File: src/rtl/pipe_ctrl_pkg.sv
// Shared types and constants for the pipeline sequencing controller.
package pipe_ctrl_pkg;

    localparam int REG_IDX_W           = 5;
    localparam int MEM_TIMEOUT_DEFAULT = 255;

    typedef enum logic [1:0] {
        RUN      = 2'd0,
        MEM_WAIT = 2'd1,
        ERROR    = 2'd2
    } pipe_state_t;

endpackage

File: src/rtl/pipeline_ctrl_hazard_detect.sv
// Combinational load-use hazard compare between the EX load and the ID instruction.
module hazard_detect
    import pipe_ctrl_pkg::*;
(
    input  logic [REG_IDX_W-1:0] id_rs1,
    input  logic [REG_IDX_W-1:0] id_rs2,
    input  logic                 id_uses_rs2,
    input  logic                 ex_memread,
    input  logic [REG_IDX_W-1:0] ex_rd,
    output logic                 load_use
);

    // x0 is hardwired to zero, so a load targeting it never creates a dependency
    assign load_use = ex_memread && (ex_rd != '0) &&
                      ((ex_rd == id_rs1) || (id_uses_rs2 && (ex_rd == id_rs2)));

endmodule

File: src/rtl/pipeline_ctrl.sv
// Pipeline sequencing controller: load-use bubble, branch squash, memory freeze and timeout.
// Optional performance counters are enabled by defining PIPE_PERF_CNT_EN.
module pipeline_ctrl
    import pipe_ctrl_pkg::*;
#(
    parameter int MEM_TIMEOUT = MEM_TIMEOUT_DEFAULT,
    parameter int WAIT_W      = 8
) (
    input  logic                 clk,
    input  logic                 rst,
    input  logic [REG_IDX_W-1:0] id_rs1,
    input  logic [REG_IDX_W-1:0] id_rs2,
    input  logic                 id_uses_rs2,
    input  logic                 ex_memread,
    input  logic [REG_IDX_W-1:0] ex_rd,
    input  logic                 ex_branch_taken,
    input  logic                 mem_req,
    input  logic                 dmem_ready,
    output logic                 pc_we,
    output logic                 ifid_we,
    output logic                 idex_we,
    output logic                 exmem_we,
    output logic                 ifid_flush,
    output logic                 idex_flush,
    output logic                 memwb_bubble,
`ifdef PIPE_PERF_CNT_EN
    output logic [31:0]          stall_cycles,
    output logic [31:0]          flush_events,
`endif
    output logic                 mem_err
);

    pipe_state_t       state, state_next;
    logic [WAIT_W-1:0] wait_cnt, wait_next;
    logic              load_use;
    logic              normal, freeze;

    hazard_detect u_hazard_detect (
        .id_rs1      (id_rs1),
        .id_rs2      (id_rs2),
        .id_uses_rs2 (id_uses_rs2),
        .ex_memread  (ex_memread),
        .ex_rd       (ex_rd),
        .load_use    (load_use)
    );

    always_ff @(posedge clk or posedge rst) begin
        if (rst) begin
            state    <= RUN;
            wait_cnt <= '0;
        end else begin
            state    <= state_next;
            wait_cnt <= wait_next;
        end
    end

    always_comb begin
        state_next   = state;
        wait_next    = wait_cnt;
        normal       = 1'b0;
        freeze       = 1'b0;
        pc_we        = 1'b0;
        ifid_we      = 1'b0;
        idex_we      = 1'b0;
        exmem_we     = 1'b0;
        ifid_flush   = 1'b0;
        idex_flush   = 1'b0;
        memwb_bubble = 1'b0;
        mem_err      = 1'b0;

        case (state)
            RUN: begin
                if (mem_req && !dmem_ready) begin
                    freeze     = 1'b1;
                    wait_next  = WAIT_W'(1);
                    state_next = MEM_WAIT;
                end else begin
                    normal = 1'b1;
                end
            end
            MEM_WAIT: begin
                if (dmem_ready) begin
                    normal     = 1'b1;
                    wait_next  = '0;
                    state_next = RUN;
                end else begin
                    freeze = 1'b1;
                    if (wait_cnt == WAIT_W'(MEM_TIMEOUT))
                        state_next = ERROR;
                    else
                        wait_next = wait_cnt + WAIT_W'(1);
                end
            end
            ERROR: begin
                memwb_bubble = 1'b1;
                mem_err      = 1'b1;
            end
            default: state_next = RUN;
        endcase

        // A taken branch squashes the stalled instruction, so it outranks load-use
        if (normal) begin
            pc_we    = 1'b1;
            ifid_we  = 1'b1;
            idex_we  = 1'b1;
            exmem_we = 1'b1;
            if (ex_branch_taken) begin
                ifid_flush = 1'b1;
                idex_flush = 1'b1;
            end else if (load_use) begin
                pc_we      = 1'b0;
                ifid_we    = 1'b0;
                idex_flush = 1'b1;
            end
        end
        if (freeze)
            memwb_bubble = 1'b1;

        if (rst) begin
            pc_we        = 1'b0;
            ifid_we      = 1'b0;
            idex_we      = 1'b0;
            exmem_we     = 1'b0;
            ifid_flush   = 1'b0;
            idex_flush   = 1'b0;
            memwb_bubble = 1'b0;
            mem_err      = 1'b0;
        end
    end

`ifdef PIPE_PERF_CNT_EN
    always_ff @(posedge clk or posedge rst) begin
        if (rst) begin
            stall_cycles <= '0;
            flush_events <= '0;
        end else begin
            if (!pc_we && state != ERROR)
                stall_cycles <= stall_cycles + 32'd1;
            if (ifid_flush)
                flush_events <= flush_events + 32'd1;
        end
    end
`endif

endmodule

File: config.mk
export PLATFORM = ihp-sg13g2
export DESIGN_NAME = pipeline_ctrl
export DESIGN_NICKNAME = d
export VERILOG_FILES = /design/src/rtl/pipe_ctrl_pkg.sv /design/src/rtl/pipeline_ctrl_hazard_detect.sv /design/src/rtl/pipeline_ctrl.sv
export SDC_FILE = /design/constraint.sdc
export NUM_CORES = 1
export LEC_CHECK = 0
export BUFFER_PORTS_ARGS = -buffer_cell sg13g2_buf_2
export CELL_PAD_IN_SITES_DETAIL_PLACEMENT = 1
export CELL_PAD_IN_SITES_GLOBAL_PLACEMENT = 1
export CORE_MARGIN = 22
export CORE_UTILIZATION = 33
export CTS_CLUSTER_SIZE = 7
export DETAILED_ROUTE_END_ITERATION = 8
export GPL_ROUTABILITY_DRIVEN = 0
export PLACE_DENSITY = 0.79
export RECOVER_POWER = 100
export SETUP_SLACK_MARGIN = 0.15
export SYNTH_ARGS = -nofsm -noshare
export SYNTH_HDL_FRONTEND = slang
export SYNTH_HIERARCHICAL = 1
export SYNTH_SLANG_ARGS = --single-unit
File: constraint.sdc
create_clock -name clk -period 0.8 [get_ports clk]
set_input_delay 0.08 -clock clk [delete_from_list [all_inputs] [get_ports clk]]
set_output_delay 0.08 -clock clk [all_outputs]
set_load 0.01 [all_outputs]
# After elaboration in Yosys (flattened, before gate mapping)
# Index checks and enable logic that the tools add are counted.
[op_classes]
add_sub_neg = 1
eq_ne = 8
muxes = 31
n_bitwise = 1
reduce_logical = 11
[op_table]
columns = ["cell", "count"]
rows = [
  ["8-bit two-way mux", 3],
  ["1-bit two-way mux", 21],
  ["8-bit case mux with 2 select lines", 1],
  ["5-bit == test", 2],
  ["8-bit by 1-bit adder with 8-bit output, second input constant", 1],
  ["8-bit == test, second input constant", 1],
  ["2-bit two-way mux", 3],
  ["3-bit != test, second input constant", 2],
  ["2-bit case mux with 3 select lines", 1],
  ["3-bit AND reduction", 2],
  ["5-bit nonzero test", 1],
  ["1-bit logical AND", 4],
  ["1-bit case mux with 2 select lines", 2],
  ["2-bit by 1-bit == test with 1-bit output, second input constant", 1],
  ["2-bit == test, second input constant", 1],
  ["2-bit logical NOT", 1],
  ["2-bit != test, second input constant", 1],
  ["2-bit nonzero test", 1],
  ["1-bit logical NOT", 1],
  ["1-bit logical OR", 1],
  ["1-bit inverter", 1],
]
[totals]
reg_bits = 10
input_bits = 22
output_inout_bits = 8
wordCells = 54

# Longest topological paths before layout
# Gate-level depths: netlist of run 1.
[depth]
word_depth = 8
depth_mapped = 6
mapped_depth_nobuf = 6

# Hierarchy
# Netlist of run 1, hierarchy kept.
[modules_own_cells]
columns = ["module", "instances", "cells_each", "area_each_um2", "seq_area_each_um2"]
rows = [
  ["pipeline_ctrl", 1, 76, 1057.6, 489.9],
  ["hazard_detect", 1, 17, 228.6, 0.0],
]

# Worst setup path after synthesis of run 1
# No wires, ideal clock.
[synth_path]
path_type = "register -> output"
start = "reg state[0]"
end = "out pc_we"
arrival_time_ns = 0.747
t_required_ns = 0.720
setup_slack_ns = -0.027
stages_incl_launch_ff = 6
path_buffers = 1
cell_sequence = "dfrbpq_1 > inv_1 > a21o_1 > nand3b_1 > a21oi_1 > buf_1"
[synth_via]
elab_chain_cells = 4
elab_cells_between_ends = 5
cone_classes = "1 x eq/ne; 3 x mux; 1 x reduce/logical"
[synth_lines]
columns = ["item", "line_no", "rtl"]
rows = [
  ["start, declared", "pipeline_ctrl.sv:33", "pipe_state_t state, state_next;"],
  ["start signal, assigned", "pipeline_ctrl.sv:52", "state <= state_next;"],
  ["2-bit by 1-bit == test with 1-bit output / 2-bit logical NOT (equally long branches)", "pipeline_ctrl.sv:71", "case (state)"],
  ["1-bit case mux with 2 select lines (*)", "pipeline_ctrl.sv:71", ""],
  ["1-bit two-way mux (*) (2 in a row)", "--", ""],
  ["end, declared", "pipeline_ctrl.sv:19", "output logic pc_we,"],
]
# Every way passes the cells marked *; elsewhere a longest branch is shown, timed or not.

# Worst setup path in the final report of run 1
[layout_path]
start = "reg state[0]"
end = "out idex_flush"
[layout_via]
elab_chain_cells = 4
elab_cells_between_ends = 5
cone_classes = "1 x eq/ne; 3 x mux; 1 x reduce/logical"
[layout_lines]
columns = ["item", "line_no", "rtl"]
rows = [
  ["2-bit by 1-bit == test with 1-bit output / 2-bit logical NOT (equally long branches)", "pipeline_ctrl.sv:71", ""],
  ["1-bit case mux with 2 select lines (*)", "pipeline_ctrl.sv:71", ""],
  ["1-bit two-way mux (*)", "pipeline_ctrl.sv:102", "if (normal) begin"],
  ["1-bit two-way mux (*)", "pipeline_ctrl.sv:119", "if (rst) begin"],
  ["end, declared", "pipeline_ctrl.sv:24", "output logic idex_flush,"],
]
# Marks and branches as above.

==> results.md, run 1 <==
- Status: finished, violations left
- Failing checks: negative setup slack
- Crit. End Element: output pin
- Chip Height: 106 µm
- Hold_sp: mem_req
- Htree depth: 1
- Skew-Pair Late Insertion Delay: 160 ps
- Worst Skew: 12.1 ps
- Residual DRC: 0
- CTS buffer count: 3
- R2R depth: 6
- Total chip power: 1200 µW
- Layout cell share with drive strength beyond 1: 39.8%
- CTS tree: done
- Net count after synthesis: 115
- Remaining Overflow, GRT: 0
- Clk slew on worst S/H paths: 60 ps
- Critical path arrival: 870 ps
- Critical path class: register to output pin
- Post-synthesis sequential area ratio: 38.1%
- Final net count: 189
- Slew at the pin closest to its max-slew limit: 135 ps
- Achievable Freq: 1.05 GHz
- Number of port buffers: 29
- Reg-to-reg slack, setup: -150 ps
- Unique masters post-synth: 23
- Worst path required time: 720 ps
- ANT cells: 0
- Core ar.: 3740 µm²
- Ports: 30
- Filler Cell Count: 295
- Hold WC Path Type: primary input to register
- Initial antenna violation count: 0
- Routed Antenna Nets: 0
- WL Metal3: 1620 µm
- Worst IR Drop VDD: 7070 µV
- CTS max path bufs: 2
- Metal2 WL: 2420 µm
- Critical R2R Launch: state[0]
- Most frequent cells in the layout: buf_2, buf_1, inv_1, o21ai_1
- Commonest non-fill, non-tap cell in the layout: buf_2
- PwrDens: 588 nW/µm²
- Post-Syn Area: 1290 µm²
- Tmin final: 952 ps
- FF/Latch Area: 503 µm²
- R2R Path End: wait_cnt[5]
- Multi-input logic area: 757 µm²
- Fin worst setup slack: -152 ps
- Root buffer cell: buf_2
- Crit-path max FO: 4
- Slew Limit Fails: 0
- Initial cell density of the core: 34.4%
- First-pass GRT wire length: 6260 µm
- CP startpoint kind: register
- Post-Syn Instances: 93
- Total negative slack: -1900 ps
- Drt pass-1 iters: 4
- Final setup violation count: 17
- Synthesis-to-layout area growth: 59.2%
- Max-fanout violation count: 0
- Final Core Density: 54.7%
- Pin count of the biggest net entering global routing: 9
- DR vias/cell: 5.45
- RSZ-0062 raised after global routing: yes
- DR WL/cell: 25.0 µm
- Full die area: 11300 µm²
- Die width: 106 µm
- CP startpoint: state[0]
- DPL Wire Length: 3050 µm
- Number of global-route vias before repair: 926
- Total global-route track usage: 5.26%
- Most used DFF post-synth: dfrbpq_1
- Syn avg cell area: 13.8 µm²
- # Taps: 0
- Worst slew margin: 94.6%
- Post-place instance area: 1770 µm²
- Routed Wire Length: 4150 µm
- Area of all placed cells without fillers: 2050 µm²
- Final Hold Violating Endpoints: 0
- WL Metal4: 107 µm
- Total number of vias: 905
- # rows: 16
- Worst Hold Depth: 5
- YS warnings: 4
- TritonCTS Sinks: 10
- Worst slack, placed: -139 ps
- Lkg Pwr: 0.0974 µW
- Final cycle utilization of the critical path: 119%
- Flops & latches, synth: 10
- Initial DRC count: 120
- Max-cap violations: 0
- Cts hold-fix bufs: 0
- Hold Crit Endpoint: wait_cnt[0]
==> layout make-up <==
type,instances,area share (%)
clock buffer,4,1.68
inverter,12,3.54
multi-input combinational,68,36.9
sequential,10,24.5
timing repair buffer,72,33.3
==> cell usage after synthesis (3+ instances only) <==
library cell / n / area share (%)
xnor2_1: 3 / 3.4
o21ai_1: 8 / 5.6
nor2_1: 5 / 2.8
dfrbpq_1: 10 / 38
nand2b_1: 6 / 4.2
buf_1: 3 / 1.7
nand3_1: 4 / 2.8
a21oi_1: 11 / 7.8
inv_1: 12 / 5.1
nand2_1: 7 / 3.9
xor2_1: 7 / 7.9
a22oi_1: 4 / 3.4
==> worst max-delay path: stages, from the launching register on <==
cell	delay, ps
dfrbpq_2	210
inv_4	30
a21o_1	100
nand3b_1	110
buf_2	120
a21oi_2	60
buf_2	100
==> sequential cells by signal (all words and copies together), names as in the netlist <==
name / flops
wait_cnt: 8
state: 2
==> what timing repair did <==
item	CTS	global route
setup buffers	16	2
hold endpoints to repair	0	0
setup endpoints to repair	18	18
pin swaps	13	6
gates resized for setup	15	4
==> cells by family (layout without fill, tap and decap cells) <==
group,after synthesis,count (layout),synth area share [%]
simple gates,32,32,23.8
flops,10,10,38.1
buf+inv,15,88,6.77
compound gates,26,26,20.0
xor+xnor,10,10,11.3
==> power by group <==
part | internal (µW) | switching [µW]
sequential | 712 | 12.1
clock | 88.4 | 102
combinational | 155 | 135
total | 956 | 249
==> worst max-delay path by stage <==
stage                        to  slack [ps]  cells after the start
floorplan           wait_cnt[7]          20                      3
global placement     idex_flush         -90                      8
detailed placement   idex_flush        -140                      8
CTS                       pc_we        -110                      6
global route              pc_we        -220                      6
finish               idex_flush        -150                      6
==> metal layers <==
| metal | GRT usage (%) | up-vias | share of wire (%) |
|---|---|---|---|
| Metal5 | 0 | - | 0 |
| Metal4 | 0.133 | 0 | 2.6 |
| Metal3 | 7.41 | 16 | 39 |
| Metal2 | 14.5 | 414 | 58 |
| Metal1 | - | 475 | - |
==> stage by stage <==
step | instances | hold WS (ps)
5_1_grt | 166 | 230
6_report | 166 | 215
3_3_place_gp | 144 | 292
4_1_cts | 164 | 211
2_1_floorplan | 93 | 195
3_5_place_dp | 144 | 295
Power figures use the tool's default switching activity.
==> run 2: changes to the inputs <==
- ABC_AREA: unset -> 1
- CORE_UTILIZATION: 33 -> 34
- PLACE_DENSITY: 0.79 -> 0.81
==> run 2 against run 1 <==
  * The run still ends with negative setup slack unresolved
  * Total power up 56%
  * Flip-flop and latch count stayed put
  * Sequential share of layout area is 1.6 points lower
  * First-iteration DRC count shrank 59%
  * Worst setup slack lost 78 ps
  * Clock power rose by 2%
  * Cell count grew 20%
  * Critical path type unchanged
  * Critical endpoint unchanged
  * Highest routed layer unchanged
==> results.md, run 2 <==
- Max stage delay cell, worst path: dfrbpq_2
- Top reg by flops: wait_cnt
- Skew-Pair Late Insertion Delay: 160 ps (about the same)
- Drt pass-1 iters: 4 (unchanged)
- YS warnings: 4 (unchanged)
- Slew at the pin closest to its max-slew limit: 236 ps (+101 ps)
- CTS buffer count: 3 (unchanged)
- Final Hold Violating Endpoints: 0 (unchanged)
- Die width: 109 µm (+2.4%)
- Total chip power: 1890 µW (+56%)
- Count leader, synth: nand2_1
- Post-Syn Area: 1440 µm² (+12%)
- Crit. End Element: output pin
- Top post-synthesis cells by area: dfrbpq_1, nand3_1, nand2_1
- Post-Syn Instances: 118 (+27%)
- Hold Crit Endpoint: state[0]
- Layout cell share with drive strength beyond 1: 33.7% (-6.1 points)
- Most frequent cells in the layout: buf_1, buf_2, nand2_1, nand3_1, inv_1
- Total global-route track usage: 4.96% (-0.30 points)
- DR WL/cell: 22.1 µm (-12%)
- CTS tree: done
- Full die area: 11900 µm² (+4.8%)
- CP bufs+invs: 2 (-1)
- Unique masters post-synth: 23 (unchanged)
- Chip Height: 109 µm (+2.4%)
- Status: finished, violations left
- Max FFs per register: 8 (unchanged)
- Final cycle utilization of the critical path: 129% (+9.7 points)
- Synthesis-to-layout area growth: 52.2%
- Yosys top cell area share: 34.1% (-4.0 points)
- Remaining Overflow, GRT: 0 (unchanged)
- Ports: 30 (unchanged)
- Final net count: 222 (+17%)
- Pin count of the biggest net entering global routing: 9 (unchanged)
- First-pass GRT wire length: 6520 µm (+4.3%)
- Cts hold-fix bufs: 0 (unchanged)
- CP top delay family: compound AO/OA/AOI/OAI gates
- Max-cap violations: 0 (unchanged)
- Reg-to-reg slack, setup: -200 ps (-50 ps)
- Syn avg cell area: 12.2 µm² (-12%)
- Crit-path max FO: 3 (-1)
- R2R depth: 6 (unchanged)
- Crit-path max cell delay: 210 ps (about the same)
- Worst Hold Depth: 3 (-2)
- Routed Wire Length: 4390 µm (+5.8%)
- Max-fanout violation count: 0 (unchanged)
- Htree depth: 1 (unchanged)
- RSZ-0062 raised after global routing: yes
- Worst Skew: 2.78 ps (-9.28 ps)
- Total number of vias: 1016 (+12%)
- Commonest non-fill, non-tap cell in the layout: buf_1
- ANT cells: 0 (unchanged)
- # rows: 17 (+1)
- Clk slew on worst S/H paths: 60 ps (about the same)
- Net count after synthesis: 140 (+22%)
- Root buffer cell: buf_2
- Most used DFF post-synth: dfrbpq_1
- Critical path class: register to output pin
- Number of port buffers: 29 (unchanged)
- Critical path arrival: 950 ps (+80 ps)
- Failing checks: negative setup slack
- Initial DRC count: 49 (-59%)
- R2R Path End: wait_cnt[1]
- Flops & latches, synth: 10 (unchanged)
- Lkg Pwr: 0.109 µW (+12%)
- WL Metal3: 1780 µm (+9.8%)
- Fin worst setup slack: -230 ps (-78.0 ps)
- Core ar.: 4160 µm² (+11%)
- Total negative slack: -3020 ps (-1120 ps)
- # Taps: 0 (unchanged)
- Routed Antenna Nets: 0 (unchanged)
- Slew Limit Fails: 0 (unchanged)
- Number of global-route vias before repair: 1017 (+9.8%)
- Worst IR Drop VDD: 8300 µV (+17%)
- Residual DRC: 0 (unchanged)
- Achievable Freq: 0.971 GHz (-7.6%)
- Metal2 WL: 2550 µm (+5.2%)
- Top flop regs: wait_cnt x8, state x2
- Initial cell density of the core: 34.5% (+0.12 points)
- Worst path required time: 720 ps (about the same)
- Worst slew margin: 90.6% (-4.0 points)
- WL Metal4: 63 µm (-41%)
- DPL Wire Length: 3300 µm (+8.1%)
- Hold WC Path Type: primary input to register
- Most frequent cells after synthesis: nand2_1, nand3_1, inv_1
- Initial antenna violation count: 0 (unchanged)
- Post-synthesis sequential area ratio: 34.1% (-4.0 points)
- Tmin final: 1030 ps (+78.0 ps)
- Synth area leader: dfrbpq_1
- TritonCTS Sinks: 10 (unchanged)
- CP startpoint kind: register
- Final setup violation count: 18 (+1)
- Critical R2R Launch: wait_cnt[2]
- Cell Chain, Critical Path: nor2_2 -> nand2_2 -> a21oi_2 -> buf_1 -> a21o_1 -> buf_2
- Hold_sp: mem_req
- DR vias/cell: 5.11 (-6.4%)
- PwrDens: 863 nW/µm² (+47%)
- CTS max path bufs: 2 (unchanged)
[run 2: report_power, final]
| part | internal [µW] | switching, µW | total, µW |
|---|---|---|---|
| registers | 789 | 46.2 | 836 |
| clock network | 88.5 | 106 | 194 |
| logic | 405 | 450 | 856 |
[run 2: area by class of cell]
cell class / instances / area (µm²)
sequential: 10 / 501
multi-input combinational: 88 / 862
clock buffer: 4 / 34.5
timing repair buffer: 79 / 673
fill: 347 / 1980
inverter: 18 / 114
[run 2: cells by family after synthesis]
logic type                share of synthesized area, %
and+or+nand+nor                                   45.3
buffers and inverters                             8.22
DFF                                               34.1
AOI/OAI and AO/OA                                 6.32
xor gates and xnor gates                          6.07
[run 2: how the worst max path moves through the flow]
| stage | start | slack, ps | endpoint | depth (start not counted) |
|---|---|---|---|---|
| 4_1_cts | state[0] | -180 | idex_flush | 8 |
| 3_3_place_gp | wait_cnt[2] | -110 | wait_cnt[0] | 7 |
| 3_5_place_dp | wait_cnt[2] | -140 | wait_cnt[0] | 7 |
| 6_report | state[1] | -230 | idex_flush | 6 |
| 5_1_grt | state[1] | -290 | idex_flush | 7 |
| 2_1_floorplan | wait_cnt[0] | -50 | wait_cnt[0] | 7 |
[run 2: per-layer routing]
layer / part of all wire (%) / GRT usage (%) / vias to the layer above
Metal5: 0 / 0 / -
Metal2: 58 / 13.7 / 454
Metal1: - / - / 546
Metal3: 40 / 7.05 / 16
Metal4: 1.4 / 0 / 0
[run 2: per-stage QoR]
step / hold WS [ps] / setup WS, ps / utilization, % / instance area [µm²] / cells
after detailed placement: 278 / -142 / 46.5 / 1940 / 175
final: 110 / -230 / 52.5 / 2180 / 199
after floorplan: 193 / -55.0 / - / 1470 / 118
after CTS: 97.6 / -184 / 50.0 / 2080 / 189
after global routing: 98.7 / -292 / 52.5 / 2180 / 199
after global placement: 275 / -105 / 46.5 / 1940 / 175
[run 2: repair_timing]
item	in CTS	in global routing
setup endpoints to repair	18	18
gates resized for setup	6	6
setup buffers	10	10
pin swaps	10	11
[run 2: tightest hold or removal path: stages]
cell and delay [ps]:
buf_2 60, nand3_1 40, nand2b_1 50
==> run 3: changes to the inputs <==
- TNS_END_PERCENT: unset -> 30
==> run 3 against run 2 <==
  * The run still ends with negative setup slack unresolved
  * Via count is 13% lower
  * Global-route usage is 0.53 points lower
  * Sequential share of layout area is 1.7 points higher
  * Sequential power is 0.6% higher
  * Wire length is 14% lower
  * Cell count is 7.5% lower
  * Critical path type unchanged
  * Fmax is 8.0% higher
  * Die area stayed put
  * Worst hold slack better by 4.7 ps
  * Highest routed layer unchanged
  * Clock-buffer cell count stayed put
  * Total power is 5.2% lower
==> results.md, run 3 (synthesized netlist as in run 2, its figures left out) <==
- RSZ-0062 raised after global routing: yes
- WL Metal3: 1460 µm (-18%)
- Number of global-route vias before repair: 979 (-3.7%)
- PwrDens: 878 nW/µm² (+1.7%)
- Htree depth: 1 (unchanged)
- CP startpoint kind: register
- DR vias/cell: 4.83 (-5.4%)
- WL Metal4: 65 µm (+3.2%)
- Hold slack: 115 ps (+4.68 ps)
- Cts hold-fix bufs: 0 (unchanged)
- Most frequent cells in the layout: buf_1, buf_2, nand2_1, nand3_1, inv_1
- Core ar.: 4160 µm² (unchanged)
- Synthesis-to-layout area growth: 41.8%
- Layout cell share with drive strength beyond 1: 34.8% (+1.1 points)
- Crit-path max FO: 4 (+1)
- Drt pass-1 iters: 4 (unchanged)
- Worst slew margin: 91.4% (+0.84 points)
- Top reg by flops: wait_cnt
- Skew-Pair Late Insertion Delay: 160 ps (about the same)
- Status: finished, violations left
- Routed Wire Length: 3760 µm (-14%)
- Ports: 30 (unchanged)
- Top flop regs: wait_cnt x8, state x2
- Full die area: 11900 µm² (unchanged)
- Initial cell density of the core: 34.5% (unchanged)
- First-pass GRT wire length: 5800 µm (-11%)
- Slew Limit Fails: 0 (unchanged)
- DR WL/cell: 20.4 µm (-7.3%)
- # Taps: 0 (unchanged)
- TritonCTS Sinks: 10 (unchanged)
- Initial antenna violation count: 0 (unchanged)
- Final Hold Violating Endpoints: 0 (unchanged)
- Die width: 109 µm (unchanged)
- Worst Skew: 4.39 ps (+1.61 ps)
- Critical path class: register to output pin
- CTS max path bufs: 2 (unchanged)
- Chip Height: 109 µm (unchanged)
- Critical path arrival: 870 ps (-80 ps)
- Area of all placed cells without fillers: 2040 µm² (-6.8%)
- Post-place instance area: 1930 µm² (-0.37%)
- Max-cap violations: 0 (unchanged)
- Max-fanout violation count: 0 (unchanged)
- Commonest non-fill, non-tap cell in the layout: buf_1
- Pin count of the biggest net entering global routing: 9 (unchanged)
- Clk slew on worst S/H paths: 60 ps (about the same)
- Worst path required time: 720 ps (about the same)
- Root buffer cell: buf_2
- Total global-route track usage: 4.42% (-0.53 points)
- Max FFs per register: 8 (unchanged)
- Final setup violation count: 18 (unchanged)
- Final std cells w/o fill: 184 (-7.5%)
- Hold WC Path Type: primary input to register
- Slew at the pin closest to its max-slew limit: 215 ps (-21.2 ps)
- Crit. End Element: output pin
- Lkg Pwr: 0.117 µW (+6.7%)
- Final cycle utilization of the critical path: 119% (-9.6 points)
- Failing checks: negative setup slack
- Final net count: 207 (-6.8%)
- Tmin final: 953 ps (-76.7 ps)
- # rows: 17 (unchanged)
- CTS tree: done
- ANT cells: 0 (unchanged)
- Metal2 WL: 2240 µm (-12%)
- Total chip power: 1790 µW (-5.2%)
- Residual DRC: 0 (unchanged)
- Routed Antenna Nets: 0 (unchanged)
- Total number of vias: 889 (-13%)
- Total negative slack: -2030 ps (+981 ps)
- Initial DRC count: 54 (+10%)
- Fin worst setup slack: -153 ps (+76.7 ps)
- Worst IR Drop VDD: 6690 µV (-19%)
- Number of port buffers: 29 (unchanged)
- Max Used Layer: Metal4
- Inst Count DP: 173 (-1.1%)
- DPL Wire Length: 3240 µm (-1.8%)
- CTS buffer count: 3 (unchanged)
- Achievable Freq: 1.05 GHz (+8.0%)
- Remaining Overflow, GRT: 0 (unchanged)
-- run 3: cell count changes in the layout (fill, tap and decap cells not counted) --
cell and change:
a21oi_2 -2, inv_2 -1, nor2b_1 -1, nor2b_2 +1
buf_2 +1, buf_1 -14, inv_1 +1, a21oi_1 +2
buf_8 -2
-- run 3: area by class of cell --
cell class	instances	area, µm²
Clock buffer	4	34.5
Fill cell	355	2130
Inverter	18	112
Multi-Input combinational cell	88	855
Sequential cell	10	501
Timing Repair Buffer	64	533
-- run 3: where the power goes --
part	total, µW	internal (µW)	switching [µW]
registers	841	789	51.7
clock network	195	88.6	106
logic	751	355	396
-- run 3: critical path: stages, from the launching register on --
cell	delay, ps
dfrbpq_2	220
nor2_2	80
nand2_2	60
a21oi_2	100
inv_2	50
nor2_2	50
a21o_1	70
buf_2	80
-- run 3: stage by stage --
stage | setup slack, ps | utilization (%)
floorplan | -55.0 | -
global placement | -84.9 | 46.3
detailed placement | -140 | 46.3
CTS | -158 | 48.1
global route | -231 | 48.9
finish | -153 | 48.9
-- run 3: what timing repair did --
action | 4_1_cts | 5_1_grt
resized for setup | 2 | 7
pin swaps | 10 | 2
endpoints found under the setup margin | 18 | 18
hold endpoints to repair | 0 | 0
setup buffers | 5 | 2
-- run 3: per-layer routing --
metal,track usage (%),vias up
Metal1,-,515
Metal2,12.3,364
Metal3,6.22,10
Metal4,0,0
Metal5,0,-
-- run 3: worst paths after layout --
| check | startpoint | end | slack, ps | cells after the start |
|---|---|---|---|---|
| min in group asynchronous | rst | wait_cnt[0] | 220 | 2 |
| max reg2reg | wait_cnt[2] | wait_cnt[0] | -140 | 7 |
| max in group asynchronous | rst | state[1] | 300 | 3 |
| min | mem_req | state[0] | 110 | 3 |
| max | state[1] | idex_flush | -150 | 7 |
| min reg2reg | wait_cnt[6] | wait_cnt[6] | 340 | 2 |
